### src/rtl/mtb_result_collector_if.sv
// Result-in / record-out handshake bundle for the miniTB result collector.
// master: test driver + log consumer; slave: the collector.
interface mtb_result_collector_if #(
  parameter int SUITE_W   = 2,
  parameter int TEST_ID_W = 8,
  parameter int CNT_W     = 16
);
  logic                 res_valid;
  logic                 res_ready;
  logic [SUITE_W-1:0]   res_suite;
  logic [TEST_ID_W-1:0] res_test;
  logic                 res_pass;
  logic                 log_valid;
  logic                 log_ready;
  logic [SUITE_W-1:0]   log_suite;
  logic [TEST_ID_W-1:0] log_test;
  logic                 log_pass;
  logic [CNT_W-1:0]     log_seq;

  modport master (
    output res_valid, res_suite, res_test, res_pass, log_ready,
    input  res_ready, log_valid, log_suite, log_test, log_pass, log_seq
  );

  modport slave (
    input  res_valid, res_suite, res_test, res_pass, log_ready,
    output res_ready, log_valid, log_suite, log_test, log_pass, log_seq
  );
endinterface

### src/rtl/mtb_result_collector.sv
// Collects miniTB pass/fail results, keeps totals/suite flags, buffers records.
// Ports: clk/rst/start/finish, bus (res_* in, log_* out), counters, state, verdict.
module mtb_result_collector #(
  parameter int NUM_SUITES = 4,
  parameter int TEST_ID_W  = 8,
  parameter int CNT_W      = 16,
  parameter int FIFO_DEPTH = 8
) (
  input  logic                  clk,
  input  logic                  rst,
  input  logic                  start,
  input  logic                  finish,
  mtb_result_collector_if.slave bus,
  output logic [CNT_W-1:0]      pass_cnt,
  output logic [CNT_W-1:0]      fail_cnt,
  output logic [NUM_SUITES-1:0] suite_fail,
  output logic                  bad_suite,
  output logic [1:0]            state,
  output logic                  done,
  output logic                  verdict
);
  localparam int SUITE_W =
    (NUM_SUITES > 1) ? $clog2(NUM_SUITES) : 1;
  localparam int AW    = $clog2(FIFO_DEPTH);
  localparam int REC_W = SUITE_W + TEST_ID_W + 1 + CNT_W;
  localparam logic [AW:0]      P_ONE = (AW+1)'(1);
  localparam logic [CNT_W-1:0] C_ONE = CNT_W'(1);

  typedef enum logic [1:0] {
    S_IDLE  = 2'd0,
    S_RUN   = 2'd1,
    S_DRAIN = 2'd2,
    S_DONE  = 2'd3
  } state_t;

  state_t cur, nxt;

  logic [REC_W-1:0] mem [FIFO_DEPTH];
  logic [AW:0]      wr_ptr, rd_ptr;
  logic             full, empty;
  logic             push, pop, clr;
  logic [CNT_W:0]   total;
  logic [CNT_W-1:0] seq;
  logic [REC_W-1:0] head;

  // Extra pointer bit distinguishes full from empty.
  assign empty = (wr_ptr == rd_ptr);
  assign full  = (wr_ptr[AW] != rd_ptr[AW]) &&
                 (wr_ptr[AW-1:0] == rd_ptr[AW-1:0]);

  assign bus.res_ready = (cur == S_RUN) && !full;
  assign bus.log_valid = !empty;
  assign push = bus.res_valid && bus.res_ready;
  assign pop  = bus.log_valid && bus.log_ready;
  assign clr  = start && (cur == S_IDLE || cur == S_DONE);

  // Stale storage is masked so log_* reads zero while empty.
  assign head = empty ? '0 : mem[rd_ptr[AW-1:0]];
  assign {bus.log_suite, bus.log_test,
          bus.log_pass, bus.log_seq} = head;

  assign total = {1'b0, pass_cnt} + {1'b0, fail_cnt};
  assign seq   = total[CNT_W] ? '1 : total[CNT_W-1:0];

  assign state   = cur;
  assign done    = (cur == S_DONE);
  assign verdict = done && (fail_cnt == '0) &&
                   (pass_cnt != '0) && !bad_suite;

  always_ff @(posedge clk) begin
    if (rst) cur <= S_IDLE;
    else     cur <= nxt;
  end

  always_comb begin
    nxt = cur;
    unique case (cur)
      S_IDLE:  if (start)  nxt = S_RUN;
      S_RUN:   if (finish) nxt = S_DRAIN;
      S_DRAIN: if (empty)  nxt = S_DONE;
      S_DONE:  if (start)  nxt = S_RUN;
      default: nxt = S_IDLE;
    endcase
  end

  always_ff @(posedge clk) begin
    if (push)
      mem[wr_ptr[AW-1:0]] <= {bus.res_suite, bus.res_test,
                              bus.res_pass, seq};
  end

  always_ff @(posedge clk) begin
    if (rst) begin
      wr_ptr <= '0;
      rd_ptr <= '0;
    end else begin
      if (push) wr_ptr <= wr_ptr + P_ONE;
      if (pop)  rd_ptr <= rd_ptr + P_ONE;
    end
  end

  always_ff @(posedge clk) begin
    if (rst || clr) begin
      pass_cnt   <= '0;
      fail_cnt   <= '0;
      suite_fail <= '0;
      bad_suite  <= 1'b0;
    end else if (push) begin
      if (bus.res_pass) begin
        if (pass_cnt != '1) pass_cnt <= pass_cnt + C_ONE;
      end else begin
        if (fail_cnt != '1) fail_cnt <= fail_cnt + C_ONE;
        for (int i = 0; i < NUM_SUITES; i++)
          if (int'(bus.res_suite) == i) suite_fail[i] <= 1'b1;
      end
      if (int'(bus.res_suite) >= NUM_SUITES) bad_suite <= 1'b1;
    end
  end
endmodule

### src/flat_wrapper.sv
// flat-port wrapper written by rule: the top's interface ports become plain ports
module mtb_result_collector_flat 
#(
  parameter int NUM_SUITES = 4,
  parameter int TEST_ID_W  = 8,
  parameter int CNT_W      = 16,
  parameter int FIFO_DEPTH = 8
)
  (clk, rst, start, finish, pass_cnt, fail_cnt, suite_fail, bad_suite, state, done, verdict, bus_res_valid, bus_res_suite, bus_res_test, bus_res_pass, bus_log_ready, bus_res_ready, bus_log_valid, bus_log_suite, bus_log_test, bus_log_pass, bus_log_seq);
  mtb_result_collector_if #(.SUITE_W(2), .TEST_ID_W(TEST_ID_W), .CNT_W(CNT_W)) bus_i ();
  input  logic clk;
  input  logic rst;
  input  logic start;
  input  logic finish;
  output logic [CNT_W-1:0] pass_cnt;
  output logic [CNT_W-1:0] fail_cnt;
  output logic [NUM_SUITES-1:0] suite_fail;
  output logic bad_suite;
  output logic [1:0] state;
  output logic done;
  output logic verdict;
  input wire logic [$bits(bus_i.res_valid)-1:0] bus_res_valid;
  input wire logic [$bits(bus_i.res_suite)-1:0] bus_res_suite;
  input wire logic [$bits(bus_i.res_test)-1:0] bus_res_test;
  input wire logic [$bits(bus_i.res_pass)-1:0] bus_res_pass;
  input wire logic [$bits(bus_i.log_ready)-1:0] bus_log_ready;
  output wire logic [$bits(bus_i.res_ready)-1:0] bus_res_ready;
  output wire logic [$bits(bus_i.log_valid)-1:0] bus_log_valid;
  output wire logic [$bits(bus_i.log_suite)-1:0] bus_log_suite;
  output wire logic [$bits(bus_i.log_test)-1:0] bus_log_test;
  output wire logic [$bits(bus_i.log_pass)-1:0] bus_log_pass;
  output wire logic [$bits(bus_i.log_seq)-1:0] bus_log_seq;
  assign bus_i.res_valid = bus_res_valid;
  assign bus_i.res_suite = bus_res_suite;
  assign bus_i.res_test = bus_res_test;
  assign bus_i.res_pass = bus_res_pass;
  assign bus_i.log_ready = bus_log_ready;
  assign bus_res_ready = bus_i.res_ready;
  assign bus_log_valid = bus_i.log_valid;
  assign bus_log_suite = bus_i.log_suite;
  assign bus_log_test = bus_i.log_test;
  assign bus_log_pass = bus_i.log_pass;
  assign bus_log_seq = bus_i.log_seq;
  mtb_result_collector #(.NUM_SUITES(NUM_SUITES), .TEST_ID_W(TEST_ID_W), .CNT_W(CNT_W), .FIFO_DEPTH(FIFO_DEPTH)) u_core (.clk(clk), .rst(rst), .start(start), .finish(finish), .bus(bus_i), .pass_cnt(pass_cnt), .fail_cnt(fail_cnt), .suite_fail(suite_fail), .bad_suite(bad_suite), .state(state), .done(done), .verdict(verdict));
endmodule
### config.mk
export PLATFORM = asap7
export DESIGN_NAME = mtb_result_collector_flat
export DESIGN_NICKNAME = d
export VERILOG_FILES = /design/src/rtl/mtb_result_collector_if.sv /design/src/rtl/mtb_result_collector.sv /design/src/flat_wrapper.sv
export SDC_FILE = /design/constraint.sdc
export NUM_CORES = 1
export LEC_CHECK = 0
export ABC_AREA = 1
export BUFFER_PORTS_ARGS = -buffer_cell BUFx2_ASAP7_75t_R
export CAP_MARGIN = 20
export CORE_MARGIN = 1
export CORE_UTILIZATION = 56
export CORNER = BC
export DETAILED_ROUTE_END_ITERATION = 7
export PLACE_DENSITY_LB_ADDON = 0.12
export REMOVE_ABC_BUFFERS = 1
export SLEW_MARGIN = 20
export SYNTH_ARGS = -nofsm -noshare
export SYNTH_HDL_FRONTEND = slang
export SYNTH_SLANG_ARGS = --single-unit
export TNS_END_PERCENT = 20
### constraint.sdc
# times in ps, capacitances in fF
create_clock -name clk -period 260 [get_ports clk]
set_clock_uncertainty 10 [all_clocks]
set_input_delay 13 -clock clk [delete_from_list [all_inputs] [get_ports clk]]
set_output_delay 13 -clock clk [all_outputs]
set_load 0.5 [all_outputs]
### asap7_excerpts/config.mk
# From asap7/config.mk (excerpt)
# A value set with ?= is a default, which the design's own settings replace.
export DONT_USE_CELLS          = *x1p*_ASAP7* *xp*_ASAP7*
export DONT_USE_CELLS          += SDF* ICG*
export IO_PLACER_H             ?= M4
export IO_PLACER_V             ?= M5
export MIN_ROUTING_LAYER       ?= M2
export MIN_CLK_ROUTING_LAYER   ?= M4
export MAX_ROUTING_LAYER       ?= M7
### asap7_excerpts/tech.lef
# From asap7/lef/asap7_tech_1x_201209.lef (excerpt)
LAYER M1
  TYPE ROUTING ;
  DIRECTION VERTICAL ;
  PITCH 0.036 ;
  WIDTH 0.018 ;
END M1
LAYER M2
  TYPE ROUTING ;
  DIRECTION HORIZONTAL ;
  WIDTH 0.018 ;
  PITCH 0.045 0.036 ;
END M2
LAYER M3
  TYPE ROUTING ;
  DIRECTION VERTICAL ;
  PITCH 0.036 ;
  WIDTH 0.018 ;
END M3
LAYER M4
  TYPE ROUTING ;
  DIRECTION HORIZONTAL ;
  PITCH 0.048 ;
  WIDTH 0.024 ;
END M4
LAYER M5
  TYPE ROUTING ;
  DIRECTION VERTICAL ;
  PITCH 0.048 ;
  WIDTH 0.024 ;
END M5
LAYER M6
  TYPE ROUTING ;
  DIRECTION HORIZONTAL ;
  PITCH 0.064 ;
  WIDTH 0.032 ;
END M6
LAYER M7
  TYPE ROUTING ;
  DIRECTION VERTICAL ;
  PITCH 0.064 ;
  WIDTH 0.032 ;
  TYPE ROUTING ;
  DIRECTION VERTICAL ;
END M7
# From asap7/lef/asap7sc7p5t_28_R_1x_220121a.lef (excerpt)
SITE asap7sc7p5t
  CLASS CORE ;
  SIZE 0.054 BY 0.270 ;
END asap7sc7p5t
### asap7_excerpts/setRC.tcl
# From asap7/setRC.tcl (excerpt)
# Resistance in kohm and capacitance in fF, per um of wire. Final timing uses extracted values instead.
set_layer_rc -layer M2 -resistance 4.62311E-02 -capacitance 1.84542E-01
set_layer_rc -layer M3 -resistance 3.63251E-02 -capacitance 1.53955E-01
set_layer_rc -layer M4 -resistance 2.03083E-02 -capacitance 1.89434E-01
set_layer_rc -layer M5 -resistance 1.93005E-02 -capacitance 1.71593E-01
set_layer_rc -layer M6 -resistance 1.18619E-02 -capacitance 1.76146E-01
set_layer_rc -layer M7 -resistance 1.25311E-02 -capacitance 1.47030E-01
set_wire_rc -signal -resistance 3.23151E-02 -capacitance 1.73323E-01
set_wire_rc -clock -resistance 5.13971E-02 -capacitance 1.44549E-01
### asap7_excerpts/cells.lib
/* Parts of the Liberty data used for synthesis and timing (excerpt, values as in the source). It
   holds, for a selection of cell families, the type with the most total area after synthesis (run
   1). It also covers part of the worst setup path after synthesis (run 1). Some of that path's arcs
   have their delay table, with only the index points near the path's slews and loads. Where several
   tables fit an arc's edges, the slowest sets its delay; tables that set no delay on this path are
   left out. The other tables are samples, cut to their first index points. All files have the units
   and conditions of the first. Other cells, attributes and tables are omitted. */
/* asap7/lib/NLDM/asap7sc7p5t_AO_RVT_FF_nldm_211120.lib.gz */
library (asap7sc7p5t_AO_RVT_FF_nldm_211120) {
  delay_model : table_lookup;
  capacitive_load_unit (1,ff);
  leakage_power_unit : "1pW";
  time_unit : "1ps";
  voltage_unit : "1V";
  input_threshold_pct_fall : 50;
  input_threshold_pct_rise : 50;
  nom_temperature : 0;
  nom_voltage : 0.77;
  output_threshold_pct_fall : 50;
  output_threshold_pct_rise : 50;
  slew_lower_threshold_pct_fall : 10;
  slew_lower_threshold_pct_rise : 10;
  slew_upper_threshold_pct_fall : 90;
  slew_upper_threshold_pct_rise : 90;
  operating_conditions (PVT_0P77V_0C) {
    process : 1;
    temperature : 0;
    voltage : 0.77;
  }
  lu_table_template (delay_template_7x7_x1) {
    variable_1 : input_net_transition;
    variable_2 : total_output_net_capacitance;
  }
  power_lut_template (power_template_7x7_x1) {
    variable_1 : input_transition_time;
    variable_2 : total_output_net_capacitance;
  }
  cell (AO21x1_ASAP7_75t_R) {
    area : 0.08748;
    leakage_power () {
      value : 82.0151;
    }
    pin (Y) {
      direction : output;
      function : "(A1 * A2) + (B)";
      max_capacitance : 46.08;
      internal_power () {
        related_pin : "B";
        when : "(!A1 * !A2)";
        rise_power (power_template_7x7_x1) {
          index_1 ("5, 10, 20");
          index_2 ("0.72, 1.44, 2.88");
          values ( \
            "0.124563, 0.130423, 0.135505", \
            "0.118582, 0.123404, 0.128664", \
            "0.11508, 0.119451, 0.125006" \
          );
        }
      }
    }
    pin (A1) {
      direction : input;
      capacitance : 0.620008;
    }
    pin (A2) {
      direction : input;
      capacitance : 0.634173;
    }
    pin (B) {
      direction : input;
      capacitance : 0.634463;
    }
  }
  cell (AOI21x1_ASAP7_75t_R) {
    area : 0.11664;
    pin (Y) {
      direction : output;
      function : "(!A1 * !B) + (!A2 * !B)";
      max_capacitance : 23.04;
      timing () {
        related_pin : "B";
        timing_sense : negative_unate;
        timing_type : combinational;
        when : "(A1 * !A2)";
        cell_rise (delay_template_7x7_x1) {
          index_1 ("5, 10, 20");
          index_2 ("5.76, 11.52");
          values ( \
            "20.5693, 35.1955", \
            "22.0752, 36.696", \
            "25.2913, 39.8242" \
          );
        }
      }
    }
    pin (A1) {
      direction : input;
      capacitance : 1.23979;
    }
    pin (A2) {
      direction : input;
      capacitance : 1.08977;
    }
    pin (B) {
      direction : input;
      capacitance : 1.24162;
    }
  }
}
/* asap7/lib/NLDM/asap7sc7p5t_INVBUF_RVT_FF_nldm_220122.lib.gz */
library (asap7sc7p5t_INVBUF_RVT_FF_nldm_211120) {
  lu_table_template (delay_template_7x7_x1) {
    variable_1 : input_net_transition;
    variable_2 : total_output_net_capacitance;
  }
  cell (BUFx2_ASAP7_75t_R) {
    area : 0.0729;
    pin (Y) {
      direction : output;
      function : "A";
      max_capacitance : 92.16;
      timing () {
        related_pin : "A";
        timing_sense : positive_unate;
        timing_type : combinational;
        cell_rise (delay_template_7x7_x1) {
          index_1 ("10, 20");
          index_2 ("5.76, 11.52");
          values ( \
            "20.7855, 28.5441", \
            "23.4934, 31.2509" \
          );
        }
      }
    }
    pin (A) {
      direction : input;
      capacitance : 0.577042;
    }
  }
}
/* asap7/lib/NLDM/asap7sc7p5t_OA_RVT_FF_nldm_211120.lib.gz */
library (asap7sc7p5t_OA_RVT_FF_nldm_211120) {
  lu_table_template (delay_template_7x7_x1) {
    variable_1 : input_net_transition;
    variable_2 : total_output_net_capacitance;
  }
  cell (OAI21x1_ASAP7_75t_R) {
    area : 0.11664;
    leakage_power () {
      value : 91.5746;
    }
    pin (Y) {
      direction : output;
      function : "(!A1 * !A2) + (!B)";
      max_capacitance : 46.08;
      timing () {
        related_pin : "A2";
        timing_sense : negative_unate;
        timing_type : combinational;
        cell_fall (delay_template_7x7_x1) {
          index_1 ("5, 10, 20");
          index_2 ("2.88, 5.76, 11.52");
          values ( \
            "10.5357, 16.291, 27.7669", \
            "11.5487, 17.3292, 28.7951", \
            "13.3661, 19.3591, 30.8321" \
          );
        }
      }
    }
    pin (A1) {
      direction : input;
      capacitance : 1.23921;
    }
    pin (A2) {
      direction : input;
      capacitance : 1.07892;
    }
    pin (B) {
      direction : input;
      capacitance : 1.37889;
    }
  }
}
/* asap7/lib/NLDM/asap7sc7p5t_SIMPLE_RVT_FF_nldm_211120.lib.gz */
library (asap7sc7p5t_SIMPLE_RVT_FF_nldm_250407) {
  lu_table_template (delay_template_7x7) {
    variable_1 : input_net_transition;
    variable_2 : total_output_net_capacitance;
  }
  cell (FAx1_ASAP7_75t_R) {
    area : 0.20412;
    pin (CON) {
      direction : output;
      function : "(!A * !B) + (!A * !CI) + (!B * !CI)";
      max_capacitance : 46.08;
      timing () {
        related_pin : "CI";
        timing_sense : negative_unate;
        timing_type : combinational;
        when : "(A * !B)";
        cell_fall (delay_template_7x7) {
          index_1 ("5, 10, 20");
          index_2 ("1.44, 2.88, 5.76");
          values ( \
            "14.0294, 19.9788, 31.7355", \
            "15.5025, 21.48, 33.2613", \
            "18.5059, 24.4997, 36.3204" \
          );
        }
      }
    }
    pin (SN) {
      direction : output;
      function : "(A * B * !CI) + (A * !B * CI) + (!A * B * CI) + (!A * !B * !CI)";
      max_capacitance : 46.08;
    }
    pin (A) {
      direction : input;
      capacitance : 2.04328;
    }
    pin (B) {
      direction : input;
      capacitance : 2.24198;
    }
    pin (CI) {
      direction : input;
      capacitance : 1.65129;
    }
  }
  cell (NAND2x1_ASAP7_75t_R) {
    area : 0.08748;
    cell_leakage_power : 73.0228;
    leakage_power () {
      value : 73.0228;
    }
    pin (Y) {
      direction : output;
      function : "(!A) + (!B)";
      max_capacitance : 46.08;
    }
    pin (A) {
      direction : input;
      capacitance : 1.07898;
    }
    pin (B) {
      direction : input;
      capacitance : 1.08055;
    }
  }
  cell (NOR2x1_ASAP7_75t_R) {
    area : 0.08748;
    cell_leakage_power : 45.8729;
    leakage_power () {
      value : 45.8729;
    }
    pin (Y) {
      direction : output;
      function : "(!A * !B)";
      max_capacitance : 46.08;
      timing () {
        related_pin : "B";
        timing_sense : negative_unate;
        timing_type : combinational;
        cell_rise (delay_template_7x7) {
          index_1 ("20, 40, 80");
          index_2 ("1.44, 2.88, 5.76");
          values ( \
            "11.9025, 16.3684, 23.8618", \
            "15.1058, 20.9371, 30.0901", \
            "19.3293, 27.0275, 39.0425" \
          );
        }
      }
    }
    pin (A) {
      direction : input;
      capacitance : 1.08944;
    }
    pin (B) {
      direction : input;
      capacitance : 1.10419;
    }
  }
}
/* asap7/lib/NLDM/asap7sc7p5t_SEQ_RVT_FF_nldm_220123.lib */
library (asap7sc7p5t_SEQ_RVT_FF_nldm_220123) {
  lu_table_template (delay_template_7x7) {
    variable_1 : input_net_transition;
    variable_2 : total_output_net_capacitance;
  }
  power_lut_template (passive_power_template_7x1) {
    variable_1 : input_transition_time;
  }
  cell (DFFHQNx1_ASAP7_75t_R) {
    area : 0.2916;
    leakage_power () {
      value : 150.698;
    }
    pin (QN) {
      direction : output;
      function : "IQN";
      max_capacitance : 46.08;
      timing () {
        related_pin : "CLK";
        timing_sense : non_unate;
        timing_type : rising_edge;
        cell_rise (delay_template_7x7) {
          index_1 ("5, 10, 20");
          index_2 ("0.72, 1.44");
          values ( \
            "33.7549, 37.0862", \
            "35.3278, 38.6193", \
            "37.8917, 41.225" \
          );
        }
      }
    }
    pin (CLK) {
      direction : input;
      capacitance : 0.52201;
      internal_power () {
        when : "(!D * !QN)";
        fall_power (passive_power_template_7x1) {
          index_1 ("5, 10");
          values ( \
            "0.729938, 0.724046" \
          );
        }
      }
    }
    pin (D) {
      direction : input;
      capacitance : 0.62135;
    }
    ff (IQN,IQNN) {
      clocked_on : "CLK";
      next_state : "!D";
    }
  }
}
* Yosys cells after proc, flatten, opt, wreduce, memory -nomap -nowiden *
Memories as Yosys holds them, arrays and structs flattened. A register that Yosys moved wholly into a read port is not among the register bits.
Cells that the tools add are included.

storage, ports and cells
  bits of input ports = 17
  memory bits (writable) = 216
  output and inout port bits = 70
  register bits = 46
  word-level logic and storage cells = 63
  memories = 1

memory list
  memory      depth  bits a word  rd ports  clocked after memory_dff  wr ports  line                        RTL
  u_core.mem  8      27           1         1                         1         mtb_result_collector.sv:38  logic [REC_W-1:0] mem [FIFO_DEPTH];

operators by class
  mux-type cells = 10
  reduce and logical (&&, ||, !) cells = 23
  eq/ne operators = 14
  add/sub/neg operators = 5
  bitwise gates (word level) = 1

operators with widths
  kind                     count
  $add A16 B1 Y16 const B  2
  $ne A16 B16 Y1 const B   2
  $mux W27                 1
  $reduce_and A3 Y1        7
  $add A16 B16 Y17         1
  $logic_not A16 Y1        1
  $mux W16                 1
  $reduce_bool A16 Y1      1
  $add A4 B1 Y4 const B    2
  $eq A2 B2 Y1 const B     4
  $logic_and A1 B1 Y1      7
  $mux W2                  3
  $mux W3                  2
  $pmux W2 S3              1
  $eq A2 B1 Y1 const B     2
  $eq A4 B4 Y1             1
  $logic_not A2 Y1         2
  $ne A2 B1 Y1 const B     2
  $eq A3 B3 Y1             1
  $logic_not A1 Y1         2
  $logic_or A1 B1 Y1       2
  $mux W1                  2
  $ne A2 B2 Y1 const B     1
  $reduce_or A2 Y1         1
  other kinds (2)          2

* Depth between registers and ports, before layout *
Gate-level depths: netlist (run 1).

  depth in word-level cells = 7
  mapped depth = 11
  mapped depth without buffers = 10

* Worst setup path after synthesis (run 1) *
Ideal clock, no wire load.

  path type = register -> register
  from = reg u_core.fail_cnt[0]
  to = mem u_core.mem[0][14] (netlist name)
  clock period less this slack = 272.0 ps
  setup time = 11.8 ps
  buffers on the path = 2
  stages on the path, launching flop included = 12
  data arrival time = 250.2 ps
  slack = -12.0 ps
  required time = 238.2 ps
  cells stage by stage = DFFHQNx1 > BUFx2 > NOR2x1 > INVx1 > FAx1 > NAND3x1 > AOI21x1 > NOR2x1 > OAI21x1 > BUFx12f > AOI21x1 > AOI21x1

on the way
  cells in the longest elaborated chain, start to end = 2

RTL lines
  item                    line                         RTL
  start, declared         mtb_result_collector.sv:15   output logic [CNT_W-1:0] fail_cnt,
  start signal, assigned  mtb_result_collector.sv:112  if (fail_cnt != '1) fail_cnt <= fail_cnt + C_ONE;
  $add A16 B16 Y17        mtb_result_collector.sv:62   assign total = {1'b0, pass_cnt} + {1'b0, fail_cnt};
  $mux W16                mtb_result_collector.sv:63   assign seq = total[CNT_W] ? '1 : total[CNT_W-1:0];
  end, declared           mtb_result_collector.sv:38

No other way between the ends.

* Use of the excerpt's cells after synthesis (run 1) *
instances and area
  cell              count  area (µm²)
  DFFHQNx1          265    77.274
  AO21x1            352    30.793
  OAI21x1           223    26.011
  AOI21x1           151    17.613
  NAND2x1           157    13.734
  NOR2x1            83     7.261
  BUFx2             98     7.144
  FAx1              1      0.204
  other types (26)  353    35.065
  total             1,683  215.099

* Slew, load and delay along the worst setup path after synthesis (run 1) *
Ideal clock, no wire load.

launch
  path type = register -> register
  launch clock arrival = 0.0 ps

arcs
  cell      arc      transitions  slew at the input (ps)  fanout  load (fF)  arc delay (ps)  arrival at the output (ps)
  DFFHQNx1  CLK->QN  rise->rise   0.0                     1       0.58       31.5            31.5
  BUFx2     A->Y     rise->rise   11.7                    7       7.21       23.2            54.7
  NOR2x1    B->Y     rise->fall   24.2                    2       1.77       13.1            67.8
  INVx1     A->Y     fall->rise   15.4                    1       1.65       10.9            78.7
  FAx1      CI->CON  rise->fall   13.8                    3       3.04       23.3            102.0
  NAND3x1   C->Y     fall->rise   39.3                    3       3.13       29.2            131.2
  AOI21x1   A1->Y    rise->fall   34.1                    2       2.19       16.0            147.2
  NOR2x1    B->Y     fall->rise   20.2                    2       2.09       14.0            161.2
  OAI21x1   A2->Y    rise->fall   18.5                    6       8.11       23.7            184.9
  BUFx12f   A->Y     fall->fall   40.7                    10      16.21      24.4            209.3
  AOI21x1   B->Y     fall->rise   12.8                    8       8.71       30.4            239.8
  AOI21x1   A2->Y    rise->fall   55.0                    1       0.62       10.5            250.2

at the end point
  data arrival time = 250.2 ps
  required time = 238.2 ps
  slack = -12.0 ps

==> out/qor.csv, run 1 <==
stage,metric,value,unit
status,status,"finished, violations left",
status,failed_checks,setup timing,
sta,period_needed,283,ps
placed_design,place_inst,1849,
layout,nets,1859,
cts,cts_buffers,31,
layout,fill_cells,2098,
placed_design,gp_congestion,0.569,
worst_setup_path,cp-start-kind,flip-flop,
floorplanning,dieArea,466,sq um
power,p_sw_frac,0.302,
synth,avgSynthCellArea,0.128,sq um
synth,ys_seq_area_frac,0.359,
sta,relSlewSlack,0.749,
min_path,hold_class,in -> reg,
floorplanning,start_util,0.566,
cts,clk_pin_slew,12,ps
sta,slew_viol_final,0,
placed_design,place_hpwl,3130,um
floorplanning,ios,87,
worst_setup_path,critPathCaptureType,output pin,
worst_setup_path,crit_path_max_fanout,38,
run,maxCapViolCount,0,
sta,worst_slack,-23.2,ps
power,clkPwrFrac,0.250,
sta,finalCritPeriodShare,1.09,
drt,firstDrtPassIters,4,
drt,vias,15500,
cts,ctsHtreeMaxLevel,1,
synth,synthDistinctLibCells,34,
synth,syn_inst,1683,
cts,cts_root_buffer,BUFx4,
worst_setup_path,max_stage_delay,47,ps
global_routing,grt_remaining_overflow,0,
drt,wire_per_inst,2.44,um
power,power_density,21300,mW/mm^2
drt,drcViolationCount,0,
cts,clockBufferDepth,3,
power,seqPwrFrac,0.423,
drt,drt_iter0_drc,245,
sta,fin_hold_ws,6.10,ps
worst_setup_path,cp.arrival,260,ps
worst_setup_path,cp_slowest_cell,DFFHQNx2,
worst_setup_path,crit_top_cell,AO21x1,
placed_design,io_buffers,85,
drt,ant_nets,0,
sta,worstMarginPinSlew,80.3,ps
sta,setup_violations,64,
drt,wl_m2,1790,um
power,p_sw,0.00156,W
power,power.total,0.00517,W
layout,insertedDiodeCount,0,
synth,synth_ff_type,DFFHQNx1,
global_routing,grt_max_degree,55,
power,p_int,0.00361,W
cts,clk_latency,79,ps
power,p_leak,173,nW
power,ir_drop,6.63,mV
floorplanning,die_y,21.6,um
worst_setup_path,path_cells,BUFx6f -> INVx8 -> BUFx12f -> AO21x1 -> AO21x1 -> AO21x1 -> AOI21x1 -> BUFx3,
worst_setup_path,required,237,ps
sta,tns,-528,ps
synth,synth_warnings,1,
floorplanning,die_w,21.6,um
synth,async_flop_share,0,
worst_setup_path,crit_type,reg -> out,
cts,cts.sinks,265,
drt,m4_length,473,um
layout,drive_gt1_frac,0.268,
sta,finalHoldViolCount,0,
drt,wl,4910,um
layout,fin_util,0.639,
global_routing,grt_pass1_vias,14400,
layout,fin_cells,2008,
sta,rsz0062_at_grt,true,
floorplanning,fp-row-count,72,
sta,fmax,3.53,GHz
power,combinationalPowerShare,0.328,
floorplanning,coreArea,380,sq um
synth,synth.cell_area,215,sq um
global_routing,track_usage,0.127,
drt,dr_wl_m3,2570,um
global_routing,grt_pass1_wl,7560,um
synth,synth_seq_cells,265,
drt,viasPerCell,7.74,
cts,cts_tree,done,
layout,area_growth,12.8,%
-- per-layer routing --
metal  share of wire  global-route usage  up-vias
M5             0.016              0.0180        0
M6                 0                   0        0
M2              0.36               0.291     8689
M7                 0                   0        -
M3              0.52               0.282      774
M1                 -                   -     5994
M4             0.096              0.0227       86
-- worst max-delay path, delay by kind of cell (launching register included) --
kind	cells	cell delay, ps
AOI/OAI and AO/OA	4	64
buffers and inverters	4	56
DFF	1	47
-- repair_timing --
| action | 4_1_cts | 5_1_grt |
|---|---|---|
| setup endpoints to repair | 80 | 196 |
| pin swaps | 25 | 12 |
| endpoints found under the hold margin | 129 | 0 |
| gates resized for setup | 57 | 22 |
| setup buffers | 6 | 8 |
| hold buffers | 79 | 0 |
| gates cloned | 9 | 1 |
-- cell usage after synthesis (2+ instances only) --
cell	instances	area share
AOI21x1	151	0.082
NAND2x1	157	0.064
NOR2x2	12	0.0081
XNOR2x2	12	0.0089
OA21x2	58	0.028
OR3x1	9	0.0037
AND4x1	8	0.0038
BUFx2	98	0.033
INVx2	11	0.0030
BUFx4f	3	0.0016
INVx1	88	0.018
XNOR2x1	2	0.0016
NOR2x1	83	0.034
OR4x1	3	0.0014
NAND2x2	2	0.0014
XOR2x2	40	0.030
AND3x1	13	0.0053
NOR3x1	3	0.0022
AND2x2	14	0.0057
NAND3x1	21	0.016
DFFHQNx1	265	0.36
AO21x1	352	0.14
OAI21x1	223	0.12
BUFx3	45	0.018
-- path summary, 6_finish.rpt --
kind,slack [ps],start,cells after the start,endpoint
worst max-delay path,-23,flip-flop,8,bus_log_test[4]
worst min-delay path,6,finish,8,u_core.state[1]
worst max register to register,-5,u_core.rd_ptr[1],8,u_core.mem[5][10]
worst min register to register,25,u_core.mem[3][25],1,u_core.mem[3][25]
-- cell usage in the layout (no fill, tap or decap), types with 4 or more instances in the layout --
| master | instances |
|---|---|
| OAI21x1 | 223 |
| XNOR2x2 | 12 |
| AND2x2 | 14 |
| BUFx3 | 77 |
| DFFHQNx2 | 9 |
| BUFx4f | 15 |
| AO21x1 | 352 |
| AND3x1 | 13 |
| AND4x1 | 8 |
| BUFx6f | 22 |
| INVx3 | 7 |
| INVx2 | 11 |
| BUFx16f | 4 |
| BUFx12f | 9 |
| XOR2x2 | 40 |
| NAND2x1 | 155 |
| NAND2x2 | 5 |
| NOR2x2 | 12 |
| AOI21x1 | 151 |
| OR3x1 | 9 |
| INVx1 | 81 |
| OA21x2 | 58 |
| BUFx10 | 6 |
| NAND3x1 | 21 |
| DFFHQNx1 | 256 |
| BUFx8 | 29 |
| BUFx2 | 158 |
| NOR2x1 | 83 |
-- layout make-up --
class | count | area (sq um) | area share
well taps | 144 | 4.20 | 0.0173
clock inverters | 2 | 0.146 | 0.000601
repair buffers | 272 | 26.6 | 0.110
flip-flops and latches | 265 | 77.4 | 0.319
tie cells | 1 | 0.0437 | 0.000180
clock buffers | 54 | 7.73 | 0.0318
multi-input cells | 1171 | 122 | 0.502
inverters | 99 | 4.78 | 0.0197
-- power groups by stage --
stage	registers, W	clock network [W]	logic [W]
2_1_floorplan	0.00227	0	0.00115
3_3_place_gp	0.00223	0	0.00147
3_5_place_dp	0.00224	0	0.00148
4_1_cts	0.00219	0.00130	0.00168
5_1_grt	0.00220	0.00135	0.00176
6_report	0.00219	0.00129	0.00169
-- kinds of logic (layout without fill, tap and decap cells) --
kind of cell | count (synthesis) | count (layout) | share of synthesized area
xor+xnor | 54 | 54 | 0.0404
flops | 265 | 265 | 0.359
compound gates | 787 | 787 | 0.376
other cells | 1 | 1 | 0.000203
simple gates | 327 | 328 | 0.147
buf+inv | 247 | 427 | 0.0759
fa+ha+maj | 2 | 2 | 0.00156
-- per-stage QoR --
step                cell area, sq um  setup WS, ps
floorplan                        203          -386
global placement                 223         -9.78
detailed placement               223         -11.3
CTS                              241         -18.3
global route                     243         -30.8
finish                           243         -23.2
-- state kept, by name, summed over array words and instances, names as in the netlist, named ones only --
register           cells
u_core.rd_ptr          4
u_core.fail_cnt       16
u_core.pass_cnt       16
u_core.suite_fail      4
u_core.state           2
u_core.wr_ptr          4
u_core.mem           216
(Power assumes the default switching activity.)
==> run 2: changes to the inputs <==
--- a/config.mk
+++ b/config.mk
@@ -5,7 +5,6 @@
 export SDC_FILE = /design/constraint.sdc
 export NUM_CORES = 1
 export LEC_CHECK = 0
-export ABC_AREA = 1
 export BUFFER_PORTS_ARGS = -buffer_cell BUFx2_ASAP7_75t_R
 export CAP_MARGIN = 20
 export CORE_MARGIN = 1
==> out/qor.csv, run 2 <==
stage,metric,value,unit
worst_setup_path,path_cells,BUFx4f -> BUFx12f -> BUFx12f -> NAND2x1 -> OA211x2 -> OR3x1 -> AND3x1 -> BUFx2,
global_routing,grt_max_degree,54,
placed_design,io_buffers,85,
global_routing,grt_remaining_overflow,0,
cts,cts_buffers,31,
synth,avgSynthCellArea,0.125,sq um
cts,cts_root_buffer,BUFx4,
worst_setup_path,crit_top_cell,BUFx12f,
synth,yosysMostFrequentCell,DFFHQNx1,
sta,slew_viol_final,0,
floorplanning,die_w,21.3,um
cts,clk_latency,79,ps
worst_setup_path,crit_family,buffers and inverters,
power,ir_drop,5.59,mV
layout,final_common_cell,DFFHQNx1,
sta,worst_slack,-34.6,ps
floorplanning,start_util,0.565,
sta,rsz0062_at_grt,true,
power,combinationalPowerShare,0.253,
worst_setup_path,cp.arrival,272,ps
worst_setup_path,reg2reg_slack,5,ps
synth,synth_ff_type,DFFHQNx1,
floorplanning,dieArea,453,sq um
sta,finalHoldViolCount,0,
placed_design,place_ws,0.289,ps
worst_setup_path,max_stage_delay,50,ps
synth,synth_area_leaders,"DFFHQNx1 37%, NAND2x1 9.4%, OA211x2 7.5%, OA21x2 5.3%, AO21x1 4.7%",
run,maxCapViolCount,0,
synth,ys_seq_area_frac,0.371,
layout,insertedDiodeCount,0,
power,p_sw,0.00114,W
drt,wire_per_inst,2.20,um
worst_setup_path,path_buf_inv,4,
synth,synthTopCellsByCount,"265 x DFFHQNx1, 223 x NAND2x1, 164 x INVx1",
worst_setup_path,required,237,ps
worst_setup_path,cp_slowest_cell,DFFHQNx3,
placed_design,gp_congestion,0.562,
placed_design,place_hpwl,2810,um
synth,async_flop_share,0,
layout,largest_reg_flops,216,
drt,vias,15400,
layout,drive_gt1_frac,0.427,
synth,syn_inst,1667,
floorplanning,fp-row-count,71,
worst_setup_path,r2r-start,u_core.pass_cnt[0],
min_path,hold_end,u_core.fail_cnt[9],
cts,clk_pin_slew,13,ps
worst_setup_path,crit_type,reg -> out,
placed_design,post_dp_cell_area,219,sq um
drt,drt_iter0_drc,280,
layout,finish.instance_area,240,sq um
global_routing,track_usage,0.115,
drt,wl,4480,um
worst_setup_path,r2r_end,u_core.mem[1][9],
synth,synth_warnings,1,
min_path,holdPathStages,7,
synth,synthDominantCellAreaShare,0.371,
power,p_leak,175,nW
sta,worstMarginPinSlew,75.6,ps
drt,drcViolationCount,0,
global_routing,m3_usage,0.234,
power,power_density,18800,mW/mm^2
synth,synth_seq_cells,265,
cts,ctsHtreeMaxLevel,1,
global_routing,grt_pass1_vias,13700,
status,failed_checks,setup timing,
synth,synthDistinctLibCells,44,
layout,layout_common_cells,"259 x DFFHQNx1, 223 x NAND2x1, 170 x BUFx2",
synth,synth_top_area_cell,DFFHQNx1,
min_path,hold_class,in -> reg,
power,p_sw_frac,0.254,
status,status,"finished, violations left",
worst_setup_path,crit_path_max_fanout,15,
global_routing,busiest_layer,M2,
power,p_int,0.00336,W
layout,fill_cells,1957,
sta,relSlewSlack,0.764,
floorplanning,die_y,21.3,um
layout,nets,1884,
drt,viasPerCell,7.55,
min_path,holdCritStartpoint,bus_res_valid,
floorplanning,ios,87,
drt,firstDrtPassIters,4,
drt,ant_nets,0,
power,clkPwrFrac,0.299,
sta,finalCritPeriodShare,1.13,
worst_setup_path,critPathCaptureType,output pin,
layout,area_growth,15.0,%
global_routing,gr-usage-m4,0.0221,
cts,clockBufferDepth,3,
sta,setup_violations,29,
synth,synth.cell_area,208,sq um
cts,cts_tree,done,
worst_setup_path,cp-start-kind,flip-flop,
global_routing,gr-usage-m2,0.286,
power,seqPwrFrac,0.448,
sta,fmax,3.39,GHz
floorplanning,coreArea,369,sq um
sta,period_needed,295,ps
global_routing,grt_pass1_wl,6910,um
cts,cts.sinks,265,
worst_setup_path,reg2regPathDepth,8,
[run 2: stage by stage]
stage	utilization	total power, W	instances	hold WS (ps)	TNS, ps
after floorplan	-	0.00296	1519	-0.318	-20391
after global placement	0.594	0.00306	1857	16.7	0
after detailed placement	0.594	0.00307	1857	16.9	0
after CTS	0.646	0.00450	2025	0.318	-874
after global routing	0.650	0.00462	2032	2.54	-1112
final	0.650	0.00450	2032	5.36	-875
[run 2: cell families after synthesis]
logic type      Yosys count  share of synthesized area
compound gates          440                      0.235
xor+xnor                 53                     0.0409
fa+ha+maj                 8                    0.00539
buf+inv                 315                     0.0924
flops                   265                      0.371
other cells               1                   0.000210
simple gates            585                      0.255
[run 2: cell type report]
| cell class | instances | area (sq um) | area share |
|---|---|---|---|
| Clock buffer | 56 | 8.22 | 0.0343 |
| Tap cell | 142 | 4.14 | 0.0173 |
| Inverter | 167 | 7.52 | 0.0314 |
| Sequential cell | 265 | 77.4 | 0.323 |
| Timing Repair Buffer | 314 | 30.4 | 0.127 |
| Clock inverter | 1 | 0.0729 | 0.000304 |
| Tie cell | 1 | 0.0437 | 0.000183 |
| Multi-Input combinational cell | 1086 | 112 | 0.467 |
[run 2: how the worst max path moves through the flow]
stage	startpoint	end	slack [ps]	cells past startpoint
after floorplan	flip-flop	bus_log_pass	-402	4
final	flip-flop	bus_log_seq[11]	-35	8
after CTS	flip-flop	bus_log_test[0]	-33	7
after global placement	u_core.pass_cnt[0]	u_core.mem[4][9]	3	8
after detailed placement	u_core.pass_cnt[0]	u_core.mem[2][9]	0.3	8
after global routing	flip-flop	bus_log_seq[9]	-42	7
[run 2: worst register-to-register path: stages (launching register included)]
cell,delay [ps]
DFFHQNx1,39
OR2x2,18
FAx1,22
OA211x2,32
OA21x2,19
OA211x2,37
BUFx6f,24
OR3x1,27
OA21x2,20
[run 2: layer usage]
layer,routed length (um),share of wire,vias up
M1,-,-,6040
M2,1820,0.41,8399
M6,0,0,0
M7,0,0,-
M4,439,0.098,90
M5,78,0.017,0
M3,2140,0.48,821
[run 2: what timing repair did]
action | CTS | global route
gates resized for setup | 42 | 20
pin swaps | 14 | 9
hold buffers | 84 | 0
endpoints found under the setup margin | 30 | 97
setup buffers | 21 | 4
hold endpoints to repair | 137 | 0
cloned | 6 | 3
[run 2: power groups by stage]
stage / Combinational, W / Clock, W / Sequential (W)
after detailed placement: 0.00100 / 0 / 0.00207
after global placement: 0.000995 / 0 / 0.00207
after global routing: 0.00119 / 0.00140 / 0.00203
after CTS: 0.00113 / 0.00135 / 0.00202
final: 0.00114 / 0.00135 / 0.00202
after floorplan: 0.000850 / 0 / 0.00211
==> run 3: changes to the inputs <==
--- a/config.mk
+++ b/config.mk
@@ -7,8 +7,10 @@
 export LEC_CHECK = 0
 export BUFFER_PORTS_ARGS = -buffer_cell BUFx2_ASAP7_75t_R
 export CAP_MARGIN = 20
+export CELL_PAD_IN_SITES_DETAIL_PLACEMENT = 0
+export CELL_PAD_IN_SITES_GLOBAL_PLACEMENT = 1
 export CORE_MARGIN = 1
-export CORE_UTILIZATION = 56
+export CORE_UTILIZATION = 44
 export CORNER = BC
 export DETAILED_ROUTE_END_ITERATION = 7
 export PLACE_DENSITY_LB_ADDON = 0.12
==> out/qor.csv, run 3 (same netlist as run 2, synthesis figures left out) <==
stage,metric,value,unit
layout,layout_common_cells,"261 x DFFHQNx1, 223 x NAND2x1, 161 x INVx1",
worst_setup_path,path_cells,INVx1 -> BUFx6f -> OA211x2 -> OR3x1 -> OA211x2 -> BUFx3,
layout,area_growth,14.1,%
cts,clk_pin_slew,13,ps
cts,cts_root_buffer,BUFx8,
cts,cts.sinks,265,
floorplanning,dieArea,564,sq um
worst_setup_path,crit_family,compound AO/OA/AOI/OAI gates,
floorplanning,start_util,0.444,
cts,clockBufferDepth,3,
global_routing,grt_remaining_overflow,0,
power,power_density,18600,mW/mm^2
floorplanning,die_w,23.8,um
floorplanning,ios,87,
placed_design,place_hpwl,3060,um
power,clkPwrFrac,0.293,
worst_setup_path,cp_slowest_cell,DFFHQNx2,
layout,nets,1858,
global_routing,grt_pass1_wl,7210,um
drt,wire_per_inst,2.40,um
status,failed_checks,setup timing,
layout,insertedDiodeCount,0,
cts,ctsHtreeMaxLevel,1,
power,seqPwrFrac,0.454,
drt,viasPerCell,7.53,
sta,rsz0062_at_grt,true,
sta,finalHoldViolCount,0,
placed_design,place_inst,1888,
power,power.total,0.00443,W
drt,vias,15100,
sta,worstMarginPinSlew,138,ps
run,maxCapViolCount,0,
worst_setup_path,cp-start-kind,flip-flop,
cts,clk_latency,66,ps
layout,final_common_cell,DFFHQNx1,
sta,tns,-547,ps
drt,wl,4820,um
sta,fmax,3.50,GHz
drt,firstDrtPassIters,4,
sta,setup_violations,28,
drt,drcViolationCount,0,
layout,largest_reg_flops,216,
drt,ant_nets,0,
power,p_sw,0.00116,W
sta,finalCritPeriodShare,1.10,
floorplanning,die_y,23.8,um
power,combinationalPowerShare,0.253,
sta,worst_slack,-25.7,ps
floorplanning,coreArea,469,sq um
placed_design,gp_congestion,0.540,
power,p_sw_frac,0.262,
worst_setup_path,crit_path_max_fanout,42,
cts,cts_tree,done,
global_routing,track_usage,0.0992,
cts,cts_buffers,16,
sta,relSlewSlack,0.568,
min_path,hold_class,in -> reg,
power,p_int,0.00327,W
worst_setup_path,required,237,ps
floorplanning,fp-row-count,80,
worst_setup_path,max_stage_delay,46,ps
sta,period_needed,286,ps
power,ir_drop,13.0,mV
worst_setup_path,crit_type,reg -> out,
layout,drive_gt1_frac,0.415,
status,status,"finished, violations left",
layout,fin_cells,2010,
drt,drt_iter0_drc,328,
global_routing,grt_pass1_vias,13500,
sta,slew_viol_final,0,
worst_setup_path,cp.arrival,263,ps
worst_setup_path,path_buf_inv,3,
power,p_leak,173,nW
worst_setup_path,critPathCaptureType,output pin,
placed_design,io_buffers,85,
global_routing,grt_max_degree,43,
worst_setup_path,crit_top_cell,OA211x2,
run 3: final cells by class:
class | instances | area (sq um)
Clock buffer | 23 | 6.46
Clock inverter | 5 | 0.700
Fill cell | 2450 | 231
Inverter | 167 | 7.51
Multi-Input combinational cell | 1086 | 112
Sequential cell | 265 | 77.3
Tap cell | 160 | 4.67
Tie cell | 1 | 0.0437
Timing Repair Buffer | 303 | 29.1
run 3: worst min-delay path, delay by kind of cell:
family	cells	cell delay, ps
AOI/OAI and AO/OA	1	10
buffers and inverters	1	12
and+or+nand+nor	3	53
run 3: worst paths after layout:
kind	startpoint	endpoint	slack, ps	cells past startpoint
min reg2reg	u_core.mem[7][4]	u_core.mem[7][4]	35	2
max	flip-flop	bus_log_seq[9]	-26	6
max reg2reg	u_core.pass_cnt[4]	u_core.mem[2][15]	3	7
min	bus_res_valid	u_core.pass_cnt[5]	4	5
run 3: power by group through the flow:
stage	clock network (W)	registers (W)	logic, W
global placement	0	0.00207	0.000998
finish	0.00130	0.00201	0.00112
floorplan	0	0.00211	0.000850
detailed placement	0	0.00206	0.00100
global route	0.00136	0.00202	0.00117
CTS	0.00131	0.00202	0.00110
run 3: what timing repair did:
item                       CTS  global route
setup buffers               11             4
setup endpoints to repair   29            69
pin swaps                   46            11
resized for setup           48            24
gates cloned                 4             3
hold buffers                73             0
hold endpoints to repair   136             0
run 3: metal layers:
metal / share of wire / vias to the layer above / track usage / routed length [um]
M7: 0 / - / 0 / 0
M6: 0 / 0 / 0 / 0
M5: 0.016 / 0 / 0.0106 / 75
M4: 0.060 / 57 / 0.0171 / 288
M3: 0.49 / 619 / 0.206 / 2370
M2: 0.43 / 8484 / 0.246 / 2090
M1: - / 5973 / - / -
run 3: through the flow:
step	setup slack, ps	instance area, sq um	hold WS, ps	util
after CTS	-23.8	236	1.57	0.504
after floorplan	-402	197	-0.318	-
after detailed placement	2.60	220	16.8	0.470
final	-25.7	238	4.04	0.507
after global placement	1.99	220	16.6	0.470
after global routing	-32.5	238	4.83	0.507
